$ cat config.mk
export PLATFORM = ihp-sg13g2
export DESIGN_NAME = dmem_unit
export DESIGN_NICKNAME = d
export VERILOG_FILES = /design/src/rtl/dmem_unit.sv
export SDC_FILE = /design/constraint.sdc
export NUM_CORES = 2
export LEC_CHECK = 0
export ABC_AREA = 1
export BUFFER_PORTS_ARGS = -buffer_cell sg13g2_buf_2
export CORE_MARGIN = 20
export CORE_UTILIZATION = 40
export CTS_CLUSTER_DIAMETER = 150
export DETAILED_ROUTE_END_ITERATION = 8
export PLACE_DENSITY = 0.61
export SLEW_MARGIN = 5
export SYNTH_ARGS = -nofsm -noshare
export SYNTH_HDL_FRONTEND = slang
export SYNTH_SLANG_ARGS = --single-unit
export TNS_END_PERCENT = 50
$ cat constraint.sdc
create_clock -name CLOCK_50 -period 3.1 [get_ports CLOCK_50]
set_input_delay 0.775 -clock CLOCK_50 [delete_from_list [all_inputs] [get_ports CLOCK_50]]
set_output_delay 0.775 -clock CLOCK_50 [all_outputs]
set_load 0.1 [all_outputs]
$ cat src/rtl/dmem_unit.sv
// Data-memory unit: single-port word array fronted by a one-entry coalescing store buffer.
// Loads return data one cycle later, with bytes forwarded from the buffer.
module dmem_unit #(
    parameter int ADDR_BITS = 6
) (
    input  logic        CLOCK_50,
    input  logic        RESET_N,
    input  logic        MemReqM,
    input  logic        MemWriteM,
    input  logic        ByteM,
    input  logic [31:0] ALUOutM,
    input  logic [31:0] WriteDataM,
    output logic [31:0] ReadDataW,
    output logic        BufValid,
    output logic        AlignErr
);

    localparam int DEPTH = 1 << ADDR_BITS;

    logic [31:0]          mem [DEPTH];

    logic                 buf_valid;
    logic [ADDR_BITS-1:0] buf_addr;
    logic [31:0]          buf_data;
    logic [3:0]           buf_mask;
    logic [31:0]          read_data;
    logic                 align_err;

    logic [1:0]           lane;
    logic [ADDR_BITS-1:0] widx;
    logic                 misaligned;
    logic                 is_load;
    logic                 is_store;
    logic                 coalesce;
    logic                 drain;
    logic                 hit;
    logic [3:0]           st_mask;
    logic [31:0]          st_data;
    logic [31:0]          coal_data;
    logic [31:0]          merged;
    logic [31:0]          ld_result;
    logic                 unused_addr_bits;

    assign lane             = ALUOutM[1:0];
    assign widx             = ALUOutM[ADDR_BITS+1:2];
    assign unused_addr_bits = ^ALUOutM[31:ADDR_BITS+2];

    // Misaligned word accesses are dropped and behave like an idle cycle.
    assign misaligned = MemReqM && !ByteM && (lane != 2'b00);
    assign is_load    = MemReqM && !misaligned && !MemWriteM;
    assign is_store   = MemReqM && !misaligned && MemWriteM;
    assign hit        = buf_valid && (buf_addr == widx);
    assign coalesce   = is_store && hit;
    assign drain      = buf_valid && !is_load && !coalesce;

    assign st_mask = ByteM ? (4'b0001 << lane) : 4'b1111;
    assign st_data = ByteM ? {4{WriteDataM[7:0]}} : WriteDataM;

    always_comb begin
        coal_data = buf_data;
        merged    = mem[widx];
        for (int i = 0; i < 4; i++) begin
            if (st_mask[i])
                coal_data[8*i +: 8] = st_data[8*i +: 8];
            if (hit && buf_mask[i])
                merged[8*i +: 8] = buf_data[8*i +: 8];
        end
        ld_result = ByteM ? {24'h0, merged[{lane, 3'b000} +: 8]} : merged;
    end

    always_ff @(posedge CLOCK_50 or negedge RESET_N) begin
        if (!RESET_N) begin
            read_data <= '0;
            buf_valid <= 1'b0;
            buf_addr  <= '0;
            buf_data  <= '0;
            buf_mask  <= '0;
            align_err <= 1'b0;
        end else begin
            if (misaligned)
                align_err <= 1'b1;
            if (is_load)
                read_data <= ld_result;
            if (coalesce) begin
                buf_data <= coal_data;
                buf_mask <= buf_mask | st_mask;
            end else if (is_store) begin
                buf_valid <= 1'b1;
                buf_addr  <= widx;
                buf_data  <= st_data;
                buf_mask  <= st_mask;
            end else if (drain) begin
                buf_valid <= 1'b0;
                buf_mask  <= '0;
            end
        end
    end

    // NOTE: the array has no reset; clearing a RAM costs a write port per word and buys nothing.
    always_ff @(posedge CLOCK_50) begin
        if (drain) begin
            for (int i = 0; i < 4; i++) begin
                if (buf_mask[i])
                    mem[buf_addr][8*i +: 8] <= buf_data[8*i +: 8];
            end
        end
    end

    assign ReadDataW = read_data;
    assign BufValid  = buf_valid;
    assign AlignErr  = align_err;

endmodule

Yosys cells after proc, flatten, opt, wreduce, memory -nomap -nowiden

Memories as Yosys holds them, arrays and structs flattened.
Index checks and enable logic that the tools add are counted.

Bits in registers: 76
Bits in latches: 0
Bits in writable memories: 2048
Memory bits (read-only): 0
Input port bits: 69
Output and inout port bits: 34
Logic and storage cells: 77
Memories kept: 1

Memories:

| memory | depth | bits a word | rd ports | clocked after memory_dff | write ports | line | RTL |
|---|---|---|---|---|---|---|---|
| mem    | 64    | 32          | 1        | 0                        | 1           | 20   | `logic [31:0] mem [DEPTH];` |

Add/sub/neg operators: 0
Multiply operators: 0
Divide/modulo/power cells: 0
$lt $le $gt $ge: 0
Equal/unequal tests: 5
Shifts and indexed selects: 2
Mux-type cells: 30
Bitwise logic cells: 2
Reduce and logical (&&, ||, !) cells: 28

Operator list:

| kind                                                               | number |
|---|---|
| 32-bit 2-to-1 mux                                                  | 4 |
| 8-bit 2-to-1 mux                                                   | 8 |
| 32-bit by 6-bit indexed part select with 8-bit output              | 1 |
| 4-bit 2-to-1 mux                                                   | 4 |
| 1-bit 2-to-1 mux                                                   | 14 |
| 1-bit logical AND                                                  | 13 |
| 2-bit AND reduction                                                | 6 |
| 2-bit by 1-bit != test with 1-bit output (second input constant)   | 4 |
| 6-bit equality test                                                | 1 |
| 2-bit nonzero test                                                 | 3 |
| 1-bit logical NOT                                                  | 5 |
| 4-bit OR                                                           | 1 |
| 1-bit by 2-bit << shifter with 4-bit output (first input constant) | 1 |
| 3-bit nonzero test                                                 | 1 |
| 1-bit inverter                                                     | 1 |

Longest topological paths before layout

Depth after elaboration: 12
Mapped depth: 19
Depth with buffers taken out: 15

Worst setup path after synthesis

OpenSTA, ideal clock, no wires.

Kind: input to register
Start: in ByteM
End: mem mem[63][0]
Setup time: 128 ps
Arrival time: 1956 ps
Required time: 2972 ps
Path slack: 1015 ps
Stages: 16
Buffers on the path: 7
Path through: buf_4 > nor3_2 > nor2_2 > inv_4 > nor2b_2 > buf_8 > nor2b_2 > nor3_2 > and2_1 > buf_8 > buf_16 > buf_16 > nand2_2 > buf_8 > buf_16 > o21ai_1

Longest elaborated chain between the ends: 11
Elaborated cells between the ends (all ways): 14
Classes of those cells: 2 x mux; 12 x reduce/logical

Ends and longest elaborated chain:

| element                                                | line   | RTL |
|---|---|---|
| start, declared                                        | 10     | `input logic ByteM,` |
| 1-bit logical NOT (*)                                  | 49     | `assign misaligned = MemReqM && !ByteM && (lane != 2'b00);` |
| 1-bit logical AND (*) (2 in a row)                     | 49     |  |
| 1-bit logical NOT (*)                                  | 50, 51 |  |
| 1-bit logical AND (*)                                  | 50, 51 |  |
| 1-bit logical AND, on equally long branches            | 50, 51 |  |
| 1-bit logical NOT or 1-bit logical AND (tied branches) | 54, 53 |  |
| 1-bit logical AND or 1-bit logical NOT (tied branches) | 54     | `assign drain = buf_valid && !is_load && !coalesce;` |
| 1-bit logical AND (*)                                  | 54     |  |
| 1-bit 2-to-1 mux (*)                                   | 101    | `if (drain) begin` |
| 1-bit 2-to-1 mux (implied by the code) (*)             | 104    | `mem[buf_addr][8*i +: 8] <= buf_data[8*i +: 8];` |
| end, declared                                          | 20     |  |

Every way passes the cells marked *; elsewhere a longest branch is shown, timed or not.

Final worst setup path

Start: in ALUOutM[4]
End: reg read_data[0] (netlist: ReadDataW[0])

Longest elaborated chain between the ends: 6
Elaborated cells between the ends (all ways): 13
Classes of those cells: 1 x eq/ne; 1 x shift; 5 x mux; 5 x reduce/logical; 1 x memory

Ends and longest elaborated chain:

| element                                                         | line | RTL |
|---|---|---|
| start, declared                                                 | 11   | `input logic [31:0] ALUOutM,` |
| branches (longest 5 deep; another with memory read 64 x 32 bit) | -    |  |
| 32-bit 2-to-1 mux (*)                                           | 68   | `ld_result = ByteM ? {24'h0, merged[{lane, 3'b000} +: 8]} : merged;` |
| end signal, assigned                                            | 83   | `read_data <= ld_result;` |
| end, declared                                                   | 26   | `logic [31:0] read_data;` |

Mark *: on every way between the ends.
A chain may end at the register's enable or synchronous reset.

==> results.md <==
* Cell at the slowest stage of the critical path: buf_1
* Final Hold Fails at 0
* Crit end category: flop
* Total Power at 74.3 mW
* Total core area at 0.518 sq mm
* Critical R2R Capture: mem[6][27]
* CTS Root Cell: buf_16
* Crit-path max FO at 8
* Max-fanout violation count at 0
* Post-synth top flop: dfrbpq_1
* Number of global-route vias before repair at 89,600
* Final setup fails at 0
* Num ports at 103
* Site row count at 190
* Slew at the pin closest to its max-slew limit at 0.841 ns
* Switching power at 14.1 mW
* Vias at 90,500
* Final min period at 3.01 ns
* Antenna violations before repair at 9
* WP data required at 3.43 ns
* DRC at 0
* Crit path launch type: input pin
* Combinational share of power at 8.5%
* First-pass GRT wire length at 678,000 um
* Slowest stage delay, CP at 0.37 ns
* Sequential fraction of design power at 54.4%
* Total Routing Usage GR at 9.96%
* Tapcell count at 0
* Worst Hold End: mem[4][16]
* P_leak at 18,900 nW
* Worst hold path cell count at 2
* Max Used Layer: Metal5
* Max capacitance violation total at 0
* Routability cong. at 0.472
* Pint at 60.2 mW
* Total Nets Final at 15,800
* Unrepaired setup endpoints after global routing: false
* H-tree levels at 6
* Fin. max-slew vios at 0
* Clock buffer depth at 4
* Post-synthesis sequential area ratio at 49.9%
* Critical path's most frequent cell: nand3_1
* DRT iter0 DRCs at 4,837
* Register bit total from synthesis at 2,124
* ANT nets after route at 0
* Number of gates resized after CTS at 0
* CP delay by family, top: buffers and inverters
* Status: finished clean
* VDD IR max at 0.0188 V
* # hold bufs at CTS at 0
* PwrDens at 313 mW/mm^2
* Maximum number of pins on one net before global-route repair at 9
* Die X at 762 um
* Fmax at 333 MHz
* CTS tree: done
* Arrival time worst endpoint at 3.33 ns
* Yosys cell types at 31
* Clock power frac at 37.1%
* Cell Area, Synth at 0.209 sq mm
* Routed wire length at 466,000 um
* Wire length on Metal4 at 19,600 um
* Rel. slew slack at 66.4%
* DP HPWL at 359,000 um
* Setup CP Type: in -> reg
* Via-to-Cell Ratio at 5.73
* Metal3 Wirelength at 213,000 um
* CP Buf/Inv Count at 8
* Clock Skews at 0.0194 ns
* Hold WC Path Type: reg -> reg
* Final global-route overflow total at 0
* Share of layout cells above drive strength 1 at 12.6%
* Drt wl/cell at 29.5 um
* Worst-path clk slew at 0.03 ns
* Yosys warning total at 1
* Skew-Pair Late Insertion Delay at 0.45 ns
* CTS Buf Count at 340
* Hold Path Origin: mem[4][16]
* Placement Cell Area at 0.220 sq mm
* Period Utilization, post-route at 97.0%
* Fill count at 30,800
* Clk sinks at 2,124
* Fin area at 0.238 sq mm
* Wire length on Metal2 at 232,000 um
* Post-Syn Instances at 12,500
* R2R cell count at 7
* Syn avg cell area at 16.7 sq um
* Area growth syn-to-layout at 14.0%
* Post-CTS Setup Bufs at 0
* Die ar. at 0.581 sq mm
* R2R Path Start: buf_addr[0]
* Cells along the critical path: buf_2 > buf_16 > buf_4 > buf_1 > buf_2 > buf_2 > buf_1 > nor2_1 > nand3b_1 > nand3_1 > nand3_1 > nand3_1 > nand3_1 > nand3_1 > buf_4 > nand3_1 > nand3_1 > nand2_1 > a21oi_1
* Die height at 762 um
* IO buf count at 78
* Initial Util at 40.2%
* Initial DRT Pass Iterations at 5
* R2R Setup Slk at 0.73 ns
* Sw Ratio at 19.0%
-- state kept, by name, indices dropped and copies added, names as in the netlist --
register,flops
AlignErr,1
BufValid,1
ReadDataW,32
buf_addr,6
buf_data,32
buf_mask,4
mem,2048
-- power by group through the flow --
stage | Clock (mW) | Sequential (mW) | Combinational, mW
2_1_floorplan | 0 | 40.7 | 3.99
3_3_place_gp | 0 | 40.7 | 6.22
3_5_place_dp | 0 | 40.7 | 6.29
4_1_cts | 27.6 | 40.4 | 6.32
5_1_grt | 28.6 | 40.5 | 7.06
6_report | 27.6 | 40.4 | 6.34
-- cell type report --
type / count / area [sq um] / area share (%)
tie cells: 2048 / 14900 / 6.25
repair buffers: 2104 / 23100 / 9.70
clock buffers: 394 / 17900 / 7.52
diodes: 1 / 5.44 / 0.00229
multi-input cells: 8558 / 74800 / 31.5
inverters: 552 / 3030 / 1.28
flip-flops and latches: 2124 / 104000 / 43.8
clock inverters: 3 / 21.8 / 0.00916
-- worst max path at each step --
stage | start | to | cells past startpoint
3_3_place_gp | ALUOutM[4] | ReadDataW[2] | 19
4_1_cts | ALUOutM[4] | ReadDataW[3] | 19
5_1_grt | ALUOutM[4] | ReadDataW[3] | 19
6_report | ALUOutM[4] | ReadDataW[0] | 19
2_1_floorplan | ByteM | mem[63][0] | 16
3_5_place_dp | ALUOutM[4] | ReadDataW[3] | 19
-- routing by layer --
metal / vias to the layer above / track usage (%)
Metal5: - / 0
Metal2: 41400 / 23.0
Metal3: 1918 / 16.9
Metal4: 25 / 0.484
Metal1: 47200 / -
-- kinds of logic after synthesis --
logic type / count (synthesis) / share of synthesized area [%]
AND/OR/NAND/NOR: 5530 / 22.5
AO/OA/AOI/OAI: 3012 / 13.2
flip-flops: 2124 / 49.9
buffers and inverters: 1834 / 14.2
multiplexers: 14 / 0.122
XOR/XNOR: 2 / 0.0139
other: 1 / 0.00348
-- placed cells by master (no fill, tap or decap), types with 24 or more instances in the layout --
| cell | count |
|---|---|
| nand3b_1 | 189 |
| dfrbpq_1 | 2124 |
| buf_2 | 429 |
| a221oi_1 | 25 |
| nand2b_1 | 632 |
| buf_8 | 328 |
| inv_1 | 544 |
| a22oi_1 | 24 |
| nand2_2 | 601 |
| nand2_1 | 2519 |
| buf_16 | 408 |
| a21o_1 | 25 |
| a21oi_1 | 504 |
| nor2_2 | 52 |
| nor3_1 | 52 |
| o21ai_1 | 2434 |
| nand3_1 | 1145 |
| buf_1 | 1179 |
| buf_4 | 154 |
| tiehi | 2048 |
| nor2_1 | 317 |
-- cell usage after synthesis, types with 25 or more instances --
| cell type | count | area, sq um |
|---|---|---|
| nand3b_1 | 189 | 2400 |
| nor2_1 | 317 | 2300 |
| buf_1 | 274 | 1990 |
| o21ai_1 | 2434 | 22100 |
| nor2_2 | 52 | 566 |
| nand3_1 | 1145 | 10400 |
| nand2_1 | 2519 | 18300 |
| buf_4 | 239 | 3470 |
| nand2b_1 | 632 | 5730 |
| a21o_1 | 25 | 318 |
| dfrbpq_1 | 2124 | 104000 |
| a21oi_1 | 504 | 4570 |
| buf_8 | 416 | 9810 |
| nor3_1 | 52 | 472 |
| a221oi_1 | 25 | 363 |
| nand2_2 | 601 | 6540 |
| buf_2 | 127 | 1150 |
| buf_16 | 226 | 10300 |
| inv_1 | 542 | 2950 |
-- metrics by stage --
stage / setup slack [ns] / instances / utilization [%] / TNS, ns / hold WS, ns
6_report: 0.0935 / 15800 / 45.8 / 0 / 0.282
4_1_cts: 0.188 / 15800 / 45.8 / 0 / 0.285
3_3_place_gp: -0.0434 / 15400 / 42.4 / -0.0434 / 0.273
5_1_grt: 0.0738 / 15800 / 45.8 / 0 / 0.281
2_1_floorplan: 1.02 / 14600 / - / 0 / 0.264
3_5_place_dp: -0.400 / 15400 / 42.4 / -4.90 / 0.278
-- worst min-delay path, cell delays in order, from the launching register on --
cell	delay, ns
dfrbpq_1	0.17
nand2_1	0.04
o21ai_1	0.04
No activity file was read; power rests on OpenSTA's default activity.
